===== src/rtl/ctrl_pkg.sv =====
// Shared constants for the multicycle control FSM: opcodes, functs, state
// encodings, ALU operation codes and the decoded-instruction record.
package ctrl_pkg;

  localparam logic [5:0] OP_RTYPE = 6'h00;
  localparam logic [5:0] OP_LW    = 6'h23;
  localparam logic [5:0] OP_SW    = 6'h2B;
  localparam logic [5:0] OP_BEQ   = 6'h04;
  localparam logic [5:0] OP_J     = 6'h02;
  localparam logic [5:0] OP_ADDI  = 6'h08;
  localparam logic [5:0] OP_ORI   = 6'h0D;
  localparam logic [5:0] OP_LUI   = 6'h0F;

  localparam logic [5:0] FN_ADD = 6'h20;
  localparam logic [5:0] FN_SUB = 6'h22;
  localparam logic [5:0] FN_AND = 6'h24;
  localparam logic [5:0] FN_OR  = 6'h25;
  localparam logic [5:0] FN_SLT = 6'h2A;

  localparam logic [2:0] S_FETCH  = 3'd0;
  localparam logic [2:0] S_DECODE = 3'd1;
  localparam logic [2:0] S_EXEC   = 3'd2;
  localparam logic [2:0] S_MEM    = 3'd3;
  localparam logic [2:0] S_WB     = 3'd4;
  localparam logic [2:0] S_TRAP   = 3'd5;

  localparam logic [2:0] ALU_ADD = 3'd0;
  localparam logic [2:0] ALU_SUB = 3'd1;
  localparam logic [2:0] ALU_AND = 3'd2;
  localparam logic [2:0] ALU_OR  = 3'd3;
  localparam logic [2:0] ALU_SLT = 3'd4;
  localparam logic [2:0] ALU_LUI = 3'd5;

  typedef enum logic [2:0] {
    CLS_R   = 3'd0,
    CLS_LW  = 3'd1,
    CLS_SW  = 3'd2,
    CLS_BEQ = 3'd3,
    CLS_J   = 3'd4,
    CLS_IMM = 3'd5
  } instr_class_e;

  typedef struct packed {
    instr_class_e cls;
    logic [2:0]   alu_op;
    logic         alu_src;
    logic         legal;
  } decode_t;

endpackage


===== src/rtl/ctrl_decode.sv =====
// Combinational instruction decode: opcode/funct -> class, ALU op, ALU source
// select and a legality flag.
module ctrl_decode
  import ctrl_pkg::*;
(
  input  logic [5:0] i_op,
  input  logic [5:0] i_fn,
  output decode_t    o_dec
);

  // Opcode/funct lookup; anything unlisted is flagged illegal.
  always_comb begin
    o_dec.cls     = CLS_R;
    o_dec.alu_op  = ALU_ADD;
    o_dec.alu_src = 1'b0;
    o_dec.legal   = 1'b1;
    case (i_op)
      OP_RTYPE: begin
        case (i_fn)
          FN_ADD:  o_dec.alu_op = ALU_ADD;
          FN_SUB:  o_dec.alu_op = ALU_SUB;
          FN_AND:  o_dec.alu_op = ALU_AND;
          FN_OR:   o_dec.alu_op = ALU_OR;
          FN_SLT:  o_dec.alu_op = ALU_SLT;
          default: o_dec.legal  = 1'b0;
        endcase
      end
      OP_LW:   begin o_dec.cls = CLS_LW;  o_dec.alu_src = 1'b1; end
      OP_SW:   begin o_dec.cls = CLS_SW;  o_dec.alu_src = 1'b1; end
      OP_BEQ:  begin o_dec.cls = CLS_BEQ; o_dec.alu_op = ALU_SUB; end
      OP_J:    o_dec.cls = CLS_J;
      OP_ADDI: begin o_dec.cls = CLS_IMM; o_dec.alu_src = 1'b1; end
      OP_ORI:  begin o_dec.cls = CLS_IMM; o_dec.alu_op = ALU_OR;  o_dec.alu_src = 1'b1; end
      OP_LUI:  begin o_dec.cls = CLS_IMM; o_dec.alu_op = ALU_LUI; o_dec.alu_src = 1'b1; end
      default: o_dec.legal = 1'b0;
    endcase
  end

endmodule


===== src/rtl/multicycle_ctrl.sv =====
// Multicycle FETCH/DECODE/EXEC/MEM/WB sequencer for the MIPS-subset core,
// with a sticky trap on illegal instructions and a retired-instruction counter.
module multicycle_ctrl
  import ctrl_pkg::*;
#(
  parameter int CNT_W   = 32,
  parameter bit TRAP_EN = 1'b1
) (
  input  logic             clk,
  input  logic             rst,
  input  logic [5:0]       opcode,
  input  logic [5:0]       funct,
  input  logic             imem_ready,
  input  logic             dmem_ready,
  output logic             ir_we,
  output logic             pc_we,
  output logic             ct_branch,
  output logic             ct_jump,
  output logic             alu_src,
  output logic [2:0]       alu_op,
  output logic             mem_re,
  output logic             mem_we,
  output logic             reg_we,
  output logic             reg_dst,
  output logic             mem_to_reg,
  output logic [2:0]       state,
  output logic             illegal,
  output logic [CNT_W-1:0] retire_cnt
);

  logic [2:0]       r_state;
  logic [2:0]       w_next;
  logic [5:0]       r_op;
  logic [5:0]       r_fn;
  logic [CNT_W-1:0] r_cnt;
  decode_t          w_dec;

  ctrl_decode u_decode (
    .i_op  (r_op),
    .i_fn  (r_fn),
    .o_dec (w_dec)
  );

  // Next-state and strobe logic; pc_we in MEM follows dmem_ready, the rest is state-driven.
  always_comb begin
    w_next     = r_state;
    ir_we      = 1'b0;
    pc_we      = 1'b0;
    ct_branch  = 1'b0;
    ct_jump    = 1'b0;
    alu_src    = 1'b0;
    alu_op     = ALU_ADD;
    mem_re     = 1'b0;
    mem_we     = 1'b0;
    reg_we     = 1'b0;
    reg_dst    = 1'b0;
    mem_to_reg = 1'b0;
    illegal    = 1'b0;
    case (r_state)
      S_FETCH: begin
        if (imem_ready) begin
          ir_we  = 1'b1;
          w_next = S_DECODE;
        end else begin
          w_next = S_FETCH;
        end
      end
      S_DECODE: begin
        if (w_dec.legal && (w_dec.cls == CLS_J)) begin
          pc_we   = 1'b1;
          ct_jump = 1'b1;
          w_next  = S_FETCH;
        end else if (!w_dec.legal) begin
          if (TRAP_EN) begin
            w_next = S_TRAP;
          end else begin
            pc_we  = 1'b1;
            w_next = S_FETCH;
          end
        end else begin
          w_next = S_EXEC;
        end
      end
      S_EXEC: begin
        alu_op  = w_dec.alu_op;
        alu_src = w_dec.alu_src;
        if (w_dec.cls == CLS_BEQ) begin
          pc_we     = 1'b1;
          ct_branch = 1'b1;
          w_next    = S_FETCH;
        end else if ((w_dec.cls == CLS_LW) || (w_dec.cls == CLS_SW)) begin
          w_next = S_MEM;
        end else begin
          w_next = S_WB;
        end
      end
      S_MEM: begin
        mem_re = (w_dec.cls == CLS_LW);
        mem_we = (w_dec.cls == CLS_SW);
        if (dmem_ready) begin
          if (w_dec.cls == CLS_LW) begin
            w_next = S_WB;
          end else begin
            pc_we  = 1'b1;
            w_next = S_FETCH;
          end
        end else begin
          w_next = S_MEM;
        end
      end
      S_WB: begin
        reg_we     = 1'b1;
        pc_we      = 1'b1;
        reg_dst    = (w_dec.cls == CLS_R);
        mem_to_reg = (w_dec.cls == CLS_LW);
        w_next     = S_FETCH;
      end
      S_TRAP: begin
        illegal = 1'b1;
        w_next  = S_TRAP;
      end
      default: begin
        w_next = S_FETCH;
      end
    endcase
  end

  // State register.
  always_ff @(posedge clk or posedge rst) begin
    if (rst) begin
      r_state <= S_FETCH;
    end else begin
      r_state <= w_next;
    end
  end

  // Instruction fields are latched once; all later decode works from these copies.
  always_ff @(posedge clk or posedge rst) begin
    if (rst) begin
      r_op <= 6'd0;
      r_fn <= 6'd0;
    end else if (ir_we) begin
      r_op <= opcode;
      r_fn <= funct;
    end
  end

  // Retired-instruction counter, free-running wrap.
  always_ff @(posedge clk or posedge rst) begin
    if (rst) begin
      r_cnt <= '0;
    end else if (pc_we) begin
      r_cnt <= r_cnt + {{(CNT_W-1){1'b0}}, 1'b1};
    end
  end

  assign state      = r_state;
  assign retire_cnt = r_cnt;

endmodule

===== config.mk =====
export PLATFORM = asap7
export DESIGN_NAME = multicycle_ctrl
export DESIGN_NICKNAME = d
export VERILOG_FILES = /design/src/rtl/ctrl_pkg.sv /design/src/rtl/ctrl_decode.sv /design/src/rtl/multicycle_ctrl.sv
export SDC_FILE = /design/constraint.sdc
export NUM_CORES = 1
export LEC_CHECK = 0
export BUFFER_PORTS_ARGS = -buffer_cell BUFx2_ASAP7_75t_R
export CAP_MARGIN = 30
export CORE_MARGIN = 0.5
export CORE_UTILIZATION = 45
export CORNER = TC
export CTS_CLUSTER_DIAMETER = 10
export DETAILED_ROUTE_END_ITERATION = 6
export GPL_TIMING_DRIVEN = 0
export PLACE_DENSITY = 0.74
export SYNTH_ARGS = -nofsm -noshare
export SYNTH_HDL_FRONTEND = slang
export SYNTH_SLANG_ARGS = --single-unit
export TNS_END_PERCENT = 5

===== constraint.sdc =====
# times in ps, capacitances in fF
create_clock -name clk -period 510 [get_ports clk]
set_input_delay 76.5 -clock clk [delete_from_list [all_inputs] [get_ports clk]]
set_output_delay 76.5 -clock clk [all_outputs]
set_load 5 [all_outputs]

== After elaboration in Yosys (flattened, before gate mapping) ==
Cells that the tools add are included.
Operators by class
  eq/ne operators: 21
  reductions and logical operators: 9
  add/sub/neg operators: 1
  muxes and demuxes: 31
Operators with widths (count)
  $eq 6x6->1 const B: 7
  $add 32x1->32 const B: 1
  $pmux 3 s5: 2
  $pmux 3 s4: 2
  $mux 3: 7
  $eq 6x4->1 const B: 3
  $mux 1: 18
  $eq 3x2->1 const B: 4
  $reduce_or 5->1: 2
  $eq 3x3->1 const B: 3
  $reduce_or 7->1: 1
  $eq 3x1->1 const B: 2
  $eq 6x2->1 const B: 1
  $eq 6x3->1 const B: 1
  $logic_not 3->1: 2
  $logic_not 6->1: 1
  $pmux 1 s4: 1
  $reduce_or 3->1: 1
  $pmux 1 s2: 1
  $logic_and 1x1->1: 1
  $logic_or 1x1->1: 1
Storage, ports and cells
  word-level logic and storage cells: 66
  register bits after elaboration: 47

== Logic depth before layout (Yosys ltp) ==
Gate-level depths: netlist (run 1).
  depth in word-level cells: 8
  depth in mapped cells: 7
  mapped depth without buffers: 6

== Hierarchy ==
From an unflattened synthesis (run 1), not the netlist that was laid out.
Unflattened totals
  cells, all modules: 303
  area total of the unflattened synthesis: 41.159 sq um
Modules (own cells, without submodules)
  multicycle_ctrl: cells an instance 255, seq. area each 17.817 sq um, area each 36.756 sq um, instances 1
  ctrl_decode: cells an instance 48, seq. area each 0.000 sq um, area each 4.403 sq um, instances 1

== Worst setup path after synthesis (run 1) ==
No wires, ideal clock.
  path type: register to output
  start point: register r_op[1]
  end point: output pc_we
  cell stages (with the launch flop): 7
  path slack: 149.3 ps
  required time: 433.5 ps
  path buffers: 1
  data arrival time: 284.2 ps
  path through: DFFASRHQNx1 -> INVx1 -> AND5x1 -> AO21x1 -> AND3x1 -> BUFx2 -> INVx1
On the way
  cells in the longest elaborated chain, start to end: 7
  elaborated cells between the ends (all ways): 21
  those cells by class: eq/ne (10); mux (7); reduce/logical (4)
RTL lines
  from (decl): line multicycle_ctrl.sv:33  | logic [5:0] r_op;
  from (signal assigned): line multicycle_ctrl.sv:143  | r_op <= opcode;
  $eq 6x4->1: line ctrl_decode.sv:17  | case (i_op)
  $reduce_or 3->1 (no source line)
  $pmux 3 s5: line ctrl_decode.sv:17
  $eq 3x1->1 or $eq 3x3->1 (tied branches): line multicycle_ctrl.sv:101, multicycle_ctrl.sv:69
  $mux 1 or $logic_and 1x1->1 (tied branches): line multicycle_ctrl.sv:101, multicycle_ctrl.sv:69
  $mux 1, on equally long branches: line multicycle_ctrl.sv:100, multicycle_ctrl.sv:69
  $pmux 1 s4 *: line multicycle_ctrl.sv:59  | case (r_state)
  to (decl): line multicycle_ctrl.sv:16  | output logic pc_we,
Mark *: on every way between the ends. The rest lies on a longest branch, timed or not.

== Final worst setup path (run 1) ==
Same ends and word-level chain as after synthesis.

==> metrics.txt, run 1 <==
crit share post-route=92.50%; Vias/cell=6.106; worst rel slew slack=66.30%; final WL=roughly 670 µm; worst path arrival time=a little under 400 ps; post-cts resize count=0; Post-Syn Instances=260; Buffers on Ports=64; via count=approximately 2700; #FFs+latches synth=47; power per cell area=4754 nW/µm²; root buffer cell=BUFx2; clock sink count=47; fill count=452; Min-Delay Path Class=in2async; Top delay family on crit path=buffers and inverters; Starting Density=46.55%; die area=around 100 µm²; M4 routed WL=49 µm; Die X=10.14 µm; layout cell share with drive strength beyond 1=37.99%; Syn Area/Cell=0.1447 µm²; Final ANT Viol Nets=0; status=finished clean; Area Growth Syn to Fin=25.65%; CORE AREA=80.83 µm²; WL M3=345 µm; H-tree level count=2; first-pass GRT wire length=1097 µm; synthesis warning total=1; largest net degree at the start of global routing=26; slowest CP cell=DFFASRHQNx1; drt first pass iters=3; DPL Wire Length=roughly 520 µm; final hold slack=approximately 35 ps; Final Cell Area=~47 µm²; CTS tree=built; Setup Total Neg Slack=0 ps; Hold Vio Cnt, Final=0; Clock Path Buffers=2; leading cell types in the layout, fill and taps excluded=BUFx2, INVx1, DFFASRHQNx1, TIEHIx1, XNOR2x2; crit path cell chain=INVx1 > AND5x1 > AO21x1 > AND3x1 > BUFx2 > INVx1 > BUFx2; critical path buffer and inverter count=4; clk_skew=~6.1 ps; vias in the first global route=approximately 2600; commonest non-fill, non-tap cell in the layout=BUFx2; crit path capture type=output port; max-slew violations=0; CTS Buf Count=5; cell area after placement=46.57 µm²; Post-Syn Area=approximately 38 µm²; clock-pin slew on the worst setup and hold paths=42 ps; critical path data required time=434 ps; Post-CTS Hold Buffers=0; CP Max Fanout=10; Tmin final=471.7 ps; Setup Fix Bufs, Post-CTS=0; Total GRT Usage=under 10%; RSZ-0062 raised after global routing=no; chip height=10.14 µm; slowest stage delay, CP=roughly 82 ps; number of primary I/O pins=65; DRT iter0 DRCs=47; DRC=0; kind of critical path=reg2out; row count=33; Util after Layout=approximately 60%; # setup viols final=0; crit start category=register; sequential-to-total area share from yosys stat=47.35%; Leak=0.03962 µW; Distinct cells, synth=27; max_cap viols=0; worst slew pin tran=107.8 ps; total congestion overflow=0; WL M2=245 µm; n_diodes=0; RePlAce Congestion=0.5191; Max Fclk=approximately 2100 MHz; peak supply drop=1.428 mV; nets@finish=just under 400; Skew-Pair Late Insertion Delay=57 ps; DR WL/cell=1.510 µm
[metrics by stage]
step | std cells | power (µW) | setup WS (ps)
after global routing | 445 | 232.4 | 24.77
after floorplan | 306 | 159.9 | 149.3
after detailed placement | 437 | 172.2 | 109.3
after global placement | 436 | 170.9 | 109.9
after CTS | 445 | 225.6 | 40.64
final | 445 | 224.8 | 38.25
[sequential cells by signal, indices dropped and copies added (netlist names)]
register and count:
r_fn 6, r_op 6, retire_cnt 32, state 3
[final timing paths]
check,slack [ps],to,start,cells after the start
hold / removal,35,r_op[2],rst,2
hold reg to reg,69,r_fn[4],r_fn[4],2
min in group clk,36,r_fn[4],funct[4],2
max in group asynchronous,397,retire_cnt[19],rst,3
setup / recovery,38,pc_we,r_op[1],7
setup reg to reg,141,retire_cnt[15],retire_cnt[2],7
[cells by family after synthesis]
| logic type | count (synthesis) | synth area share, % |
|---|---|---|
| DFF | 47 | 47.35 |
| other | 1 | 0.1162 |
| xor gates and xnor gates | 28 | 12.20 |
| buffers and inverters | 58 | 7.323 |
| and+or+nand+nor | 94 | 23.63 |
| AOI/OAI and AO/OA | 32 | 9.376 |
[Yosys cell counts]
cell         count  share of area [%]
XOR2x2           1               0.43
NOR2x1           3               0.70
AND5x1           4                1.2
OR4x2            2               0.62
INVx1           53                6.2
AO32x1           3               0.93
OR5x1            7                2.2
OR4x1           14                3.8
NOR3x1           1               0.43
AND2x2          12                2.8
AO21x1           5                1.2
XNOR2x2         20                8.5
BUFx6f           1               0.39
OA211x2          3               0.93
OR3x1           17                4.0
BUFx2            4               0.77
AO31x2           1               0.62
OR2x2           12                2.8
AND3x1          16                3.7
NAND2x1          5                1.2
AOI22x1          1               0.39
AND4x1           1               0.27
DFFASRHQNx1     47                 47
XNOR2x1          7                3.3
OAI21x1          5                1.5
OA21x2          14                3.8
TIEHIx1          1               0.12
[per-layer routing]
metal,global-route usage [%],share of wire (%),up-vias
M4,2.233,7.3,45
M6,0,0,0
M1,-,-,1044
M2,18.51,36,1478
M7,0,0,-
M3,17.43,51,150
M5,2.699,4.6,0
[where the power goes]
part / switching [µW] / leakage [µW] / internal, µW
clock: 33.6 / 0.000784 / 22.0
combinational: 30.1 / 0.0298 / 24.4
sequential: 12.2 / 0.00901 / 102
total: 76.0 / 0.0396 / 149
[area by class of cell]
| cell class | count | area, µm² | area share (%) |
|---|---|---|---|
| clock buffer | 8 | 0.7144 | 1.511 |
| inverter | 53 | 2.333 | 4.934 |
| timing repair buffer | 65 | 4.986 | 10.55 |
| sequential | 47 | 17.82 | 37.68 |
| tie | 47 | 2.056 | 4.348 |
| multi-input combinational | 154 | 17.01 | 35.99 |
| tap | 66 | 1.925 | 4.070 |
| buffer | 5 | 0.4374 | 0.9251 |
No activity file was read; power rests on OpenSTA's default activity.
==> run 2: changes to the inputs <==
--- a/config.mk
+++ b/config.mk
@@ -14,6 +14,7 @@
 export DETAILED_ROUTE_END_ITERATION = 6
 export GPL_TIMING_DRIVEN = 0
 export PLACE_DENSITY = 0.74
+export SETUP_SLACK_MARGIN = 40.0
 export SYNTH_ARGS = -nofsm -noshare
 export SYNTH_HDL_FRONTEND = slang
 export SYNTH_SLANG_ARGS = --single-unit
==> metrics.txt, run 2 (same netlist as run 1, synthesis figures left out) <==
Starting Density=46.55% (unchanged); Post-CTS Hold Buffers=0 (unchanged); CP Max Fanout=10 (unchanged); CTS tree=built (unchanged); Buffers on Ports=64 (unchanged); Min-Delay Path Class=in2async (unchanged); worst slew pin tran=107.8 ps (about the same); Worst Slack Setup Final=58.55 ps (was 38.25 ps); post-cts resize count=0 (unchanged); max-slew violations=0 (unchanged); via count=2715 (was 2717); DRT iter0 DRCs=41 (was 47); root buffer cell=BUFx2 (unchanged); fill count=452 (unchanged); power per cell area=4754 nW/µm² (about the same); Setup Fix Bufs, Post-CTS=0 (unchanged); commonest non-fill, non-tap cell in the layout=BUFx2 (unchanged); crit path capture type=output port (unchanged); Leak=0.03972 µW (was 0.03962 µW); Vias/cell=6.101 (was 6.106); largest net degree at the start of global routing=26 (unchanged); Die X=10.14 µm (unchanged); CORE AREA=80.83 µm² (unchanged); slowest stage delay, CP=84 ps (was 82 ps); final WL=673 µm (was 672 µm); Skew-Pair Late Insertion Delay=58 ps (was 57 ps); row count=33 (unchanged); kind of critical path=reg2out (unchanged); DRC=0 (unchanged); Area Growth Syn to Fin=25.73% (was 25.65%); die area=102.9 µm² (unchanged); worst path arrival time=375 ps (was 395 ps); status=finished clean (unchanged); leading cell types in the layout, fill and taps excluded=BUFx2, INVx1, DFFASRHQNx1, TIEHIx1, XNOR2x2 (unchanged); chip height=10.14 µm (unchanged); Hold Vio Cnt, Final=0 (unchanged); pre-CTS setup slack=109.3 ps (unchanged); crit start category=register (unchanged); crit share post-route=88.52% (was 92.50%); clock sink count=47 (unchanged); FF-to-FF setup slack=141 ps (about the same); Clock Path Buffers=2 (unchanged); CTS Buf Count=5 (unchanged); Total GRT Usage=8.359% (unchanged); nets@finish=394 (unchanged); critical path data required time=434 ps (about the same); total congestion overflow=0 (unchanged); peak supply drop=1.423 mV (was 1.428 mV); max_cap viols=0 (unchanged); Setup Total Neg Slack=0 ps (unchanged); H-tree level count=2 (unchanged); clock-pin slew on the worst setup and hold paths=42 ps (about the same); vias in the first global route=2582 (unchanged); number of primary I/O pins=65 (unchanged); DPL Wire Length=517.2 µm (unchanged); crit path cell chain=INVx2 > AND5x1 > AO21x1 > AND3x1 > BUFx3 > INVx1 > BUFx2 (was INVx1 > AND5x1 > AO21x1 > AND3x1 > BUFx2 > INVx1 > BUFx2); first-pass GRT wire length=1097 µm (unchanged); layout cell share with drive strength beyond 1=38.26% (was 37.99%); max reg flops=32 (unchanged); RePlAce Congestion=0.5191 (unchanged); clk_skew=6.037 ps (was 6.091 ps); length in cells of the worst reg-to-reg path=7 (unchanged); worst r2r dst=retire_cnt[15] (unchanged); Worst R2R Start=retire_cnt[2] (unchanged); # setup viols final=0 (unchanged); drt first pass iters=4 (was 3); n_diodes=0 (unchanged); slowest CP cell=DFFASRHQNx1 (unchanged); Max Fclk=2215 MHz (was 2120 MHz); RSZ-0062 raised after global routing=no (unchanged); worst rel slew slack=66.30% (about the same); Tmin final=451.4 ps (was 471.7 ps); Final ANT Viol Nets=0 (unchanged); DR WL/cell=1.512 µm (was 1.510 µm)
run 2: cell types whose count changed in the layout (fill, tap and decap cells not counted):
cell,change
BUFx2,-1
BUFx3,+1
INVx1,-1
INVx2,+1
run 2: worst max path at each step:
stage	from	endpoint	slack [ps]	cells past startpoint
3_3_place_gp	r_op[1]	pc_we	110	7
5_1_grt	r_op[1]	pc_we	44	7
2_1_floorplan	r_op[1]	pc_we	149	6
4_1_cts	r_op[1]	pc_we	41	7
6_report	r_op[1]	pc_we	59	7
3_5_place_dp	r_op[1]	pc_we	109	7
run 2: routing by layer:
layer	GRT usage [%]	routed length (µm)	vias to the layer above
M1	-	-	1044
M2	18.51	246	1478
M3	17.43	346	149
M4	2.233	49	44
M5	2.699	31	0
M6	0	0	0
M7	0	0	-
run 2: area by class of cell:
type	count	area, µm²	share of cell area, %
buffer	5	0.4520	0.9553
sequential	47	17.82	37.66
inverter	53	2.347	4.961
tie	47	2.056	4.345
multi-input combinational	154	17.01	35.96
timing repair buffer	65	4.986	10.54
tap	66	1.925	4.068
clock buffer	8	0.7144	1.510
run 2: metrics by stage:
step / util, % / power [µW] / cell area [µm²] / hold WS [ps] / instances
floorplan: - / 159.9 / 39.64 / 67.54 / 306
global placement: 57.20 / 170.9 / 46.23 / 70.48 / 436
detailed placement: 57.61 / 172.2 / 46.57 / 71.83 / 437
CTS: 58.50 / 225.6 / 47.28 / 34.79 / 445
global route: 58.53 / 232.5 / 47.31 / 30.49 / 445
finish: 58.53 / 224.9 / 47.31 / 35.14 / 445
run 2: critical path, delay by kind of cell (launching register included):
kind,cells,cell delay (ps)
simple gates,2,101
buf+inv,4,100
flops,1,84
compound gates,1,32
run 2: where the power goes:
part,switching (µW),internal (µW),total [µW]
Clock,33.7,22.0,55.6
Sequential,12.3,102,115
Combinational,30.1,24.4,54.5
Total,76.1,149,225
==> run 3: changes to the inputs <==
--- a/config.mk
+++ b/config.mk
@@ -5,6 +5,7 @@
 export SDC_FILE = /design/constraint.sdc
 export NUM_CORES = 1
 export LEC_CHECK = 0
+export ABC_AREA = 1
 export BUFFER_PORTS_ARGS = -buffer_cell BUFx2_ASAP7_75t_R
 export CAP_MARGIN = 30
 export CORE_MARGIN = 0.5
@@ -12,8 +13,7 @@
 export CORNER = TC
 export CTS_CLUSTER_DIAMETER = 10
 export DETAILED_ROUTE_END_ITERATION = 6
-export GPL_TIMING_DRIVEN = 0
-export PLACE_DENSITY = 0.74
+export PLACE_DENSITY = 0.73
 export SETUP_SLACK_MARGIN = 40.0
 export SYNTH_ARGS = -nofsm -noshare
 export SYNTH_HDL_FRONTEND = slang
==> metrics.txt, run 3 <==
Vias/cell=5.820 (was 6.101); # setup viols final=0 (unchanged); WL M3=349 µm (was 346 µm); Leak=0.04368 µW (was 0.03972 µW); M4 routed WL=47 µm (was 49 µm); DRT iter0 DRCs=16 (was 41); dominant cells by area after synthesis=DFFASRHQNx1, XOR2x2, NOR2x1, INVx1, NAND2x1 (was DFFASRHQNx1, XNOR2x2, INVx1, OR3x1, OA21x2); slowest CP cell=DFFASRHQNx1 (unchanged); Final ANT Viol Nets=0 (unchanged); CP Depth=6 (was 7); Setup Total Neg Slack=0 ps (unchanged); Min-Delay Path Class=in2reg (was in2async); via count=2852 (was 2715); RSZ-0062 raised after global routing=no (unchanged); Final Cell Area=51.23 µm² (was 47.31 µm²); peak supply drop=1.168 mV (was 1.423 mV); die area=115.3 µm² (was 102.9 µm²); number of primary I/O pins=65 (unchanged); CORE AREA=91.34 µm² (was 80.83 µm²); max reg flops=32 (unchanged); worst slew pin tran=207.8 ps (was 107.8 ps); kind of critical path=reg2out (unchanged); worst rel slew slack=35.06% (was 66.30%); fraction of registers with async set/reset=100.0% (unchanged); drt first pass iters=2 (was 4); Top delay family on crit path=simple AND/OR/NAND/NOR gates (unchanged); commonest non-fill, non-tap cell in the layout=BUFx2 (unchanged); Setup Fix Bufs, Post-CTS=0 (unchanged); hold path cells=2; critical path buffer and inverter count=2 (was 4); post-cts resize count=0 (unchanged); DR WL/cell=1.441 µm (was 1.512 µm); Yosys top cell area share=41.76% (was 47.35%); Buffers on Ports=64 (unchanged); first-pass GRT wire length=1161 µm (was 1097 µm); H-tree level count=2 (unchanged); most frequent cell after synthesis=INVx1 (unchanged); synthesis warning total=1 (unchanged); cell area after placement=50.65 µm² (was 46.57 µm²); total congestion overflow=0 (unchanged); max-slew violations=0 (unchanged); WL M2=282 µm (was 246 µm); synth cell count leaders=INVx1, DFFASRHQNx1, NOR2x1 (was INVx1, DFFASRHQNx1, XNOR2x2); xor and xnor area share after synthesis=9.809% (was 12.20%); crit path cell chain=NAND2x1 > INVx1 > NAND3x1 > AOI21x1 > NAND2x2 > BUFx2 (was INVx2 > AND5x1 > AO21x1 > AND3x1 > BUFx3 > INVx1 > BUFx2); status=finished clean (unchanged); length in cells of the worst reg-to-reg path=9 (was 7); crit start category=register (unchanged); n_diodes=0 (unchanged); final WL=706 µm (was 673 µm); Total GRT Usage=7.898% (was 8.359%); Distinct cells, synth=31 (was 27); largest family of logic cells by synthesized area=simple AND/OR/NAND/NOR gates (unchanged); leading cell types in the layout, fill and taps excluded=BUFx2, INVx1, DFFASRHQNx1, TIEHIx1, NOR2x1 (was BUFx2, INVx1, DFFASRHQNx1, TIEHIx1, XNOR2x2); row count=35 (was 33); DRC=0 (unchanged); root buffer cell=BUFx2 (unchanged); final hold slack=30.99 ps (was 35.14 ps); nets@finish=435 (was 394); DPL Wire Length=556 µm (was 517.2 µm); Syn Area/Cell=0.1381 µm² (was 0.1447 µm²); CTS Buf Count=5 (unchanged); Post-CTS Hold Buffers=0 (unchanged); Util after Layout=56.09% (was 58.53%); power per cell area=2704 nW/µm² (was 4754 nW/µm²); chip height=10.74 µm (was 10.14 µm); CTS tree=built (unchanged); largest net degree at the start of global routing=48 (was 26); crit path capture type=output port (unchanged); critical path data required time=434 ps (about the same); area leader, netlist=DFFASRHQNx1 (unchanged); Die X=10.74 µm (was 10.14 µm); Max Fclk=2335 MHz (was 2215 MHz); #FFs+latches synth=47 (unchanged); vias in the first global route=2682 (was 2582); RePlAce Congestion=0.5468 (was 0.5191); Post-Syn Area=42.66 µm² (was 37.63 µm²); Skew-Pair Late Insertion Delay=57 ps (was 58 ps); clock sink count=47 (unchanged); clock-pin slew on the worst setup and hold paths=44 ps (was 42 ps); CP Max Fanout=17 (was 10); post-synthesis compound-gate area fraction=9.672% (was 9.376%); crit share post-route=83.97% (was 88.52%); worst path arrival time=352 ps (was 375 ps); Tmin final=428.3 ps (was 451.4 ps); Hold Vio Cnt, Final=0 (unchanged); Area Growth Syn to Fin=20.10% (was 25.73%); sequential-to-total area share from yosys stat=41.76% (was 47.35%); Synth Flop Type=DFFASRHQNx1 (unchanged); simple-gate share of the synthesized area=30.69% (was 23.63%); clk_skew=6.194 ps (was 6.037 ps); Clock Path Buffers=2 (unchanged); Starting Density=46.70% (was 46.55%); layout cell share with drive strength beyond 1=30.71% (was 38.26%); max_cap viols=0 (unchanged); Post-Syn Instances=309 (was 260); slowest stage delay, CP=93 ps (was 84 ps); adder-cell area share of the yosys netlist=0% (unchanged)
-- run 3: changes by cell type in the layout (fill, tap and decap cells not counted), sizes merged, moves of 9 or more --
cell / before / now
OA21: 14 / 5
AO21: 5 / 17
OR3: 17 / 6
XOR2: 1 / 26
OR4: 16 / 0
NOR2: 3 / 47
NAND3: 0 / 11
OR2: 12 / 0
NAND2: 5 / 27
XNOR2: 27 / 0
-- run 3: power by group --
group          switching (µW)  internal (µW)  total, µW  leakage, µW
combinational            5.20           1.55       6.78       0.0342
sequential                  0           82.5       82.6      0.00888
clock                    35.6           13.6       49.2     0.000563
-- run 3: cell type report --
| cell class | count | area, µm² |
|---|---|---|
| repair buffers | 64 | 4.666 |
| inverters | 59 | 2.668 |
| multi-input cells | 195 | 21.40 |
| tie cells | 47 | 2.056 |
| well taps | 70 | 2.041 |
| fillers | 524 | 40.11 |
| flip-flops and latches | 47 | 17.82 |
| clock inverters | 2 | 0.1458 |
| clock buffers | 6 | 0.4374 |
-- run 3: final timing paths --
| check | start | to | slack, ps |
|---|---|---|---|
| worst min register to register | retire_cnt[12] | retire_cnt[12] | 63 |
| worst max register to register | r_op[2] | retire_cnt[22] | 143 |
| worst min-delay path | funct[3] | r_fn[3] | 31 |
| max in group asynchronous | rst | retire_cnt[20] | 402 |
| min in group asynchronous | rst | retire_cnt[7] | 61 |
| worst max-delay path | r_op[2] | pc_we | 82 |
-- run 3: kinds of logic after synthesis --
family	Yosys count
simple gates	130
xor+xnor	26
buf+inv	66
other cells	1
compound gates	39
flops	47
-- run 3: stage by stage --
| stage | setup WS (ps) | cells | total power (µW) |
|---|---|---|---|
| global placement | 156.9 | 482 | 92.57 |
| finish | 81.74 | 490 | 138.5 |
| global route | 66.01 | 490 | 143.7 |
| detailed placement | 152.4 | 482 | 92.62 |
| CTS | 80.30 | 490 | 139.9 |
| floorplan | 167.9 | 355 | 90.20 |
-- run 3: layer usage --
metal	GRT usage [%]	share of wire, %	vias to the layer above
M1	-	-	1133
M2	18.37	40	1542
M3	16.00	49	130
M4	2.011	6.7	47
M5	2.343	3.7	0
M6	0	0	0
M7	0	0	-
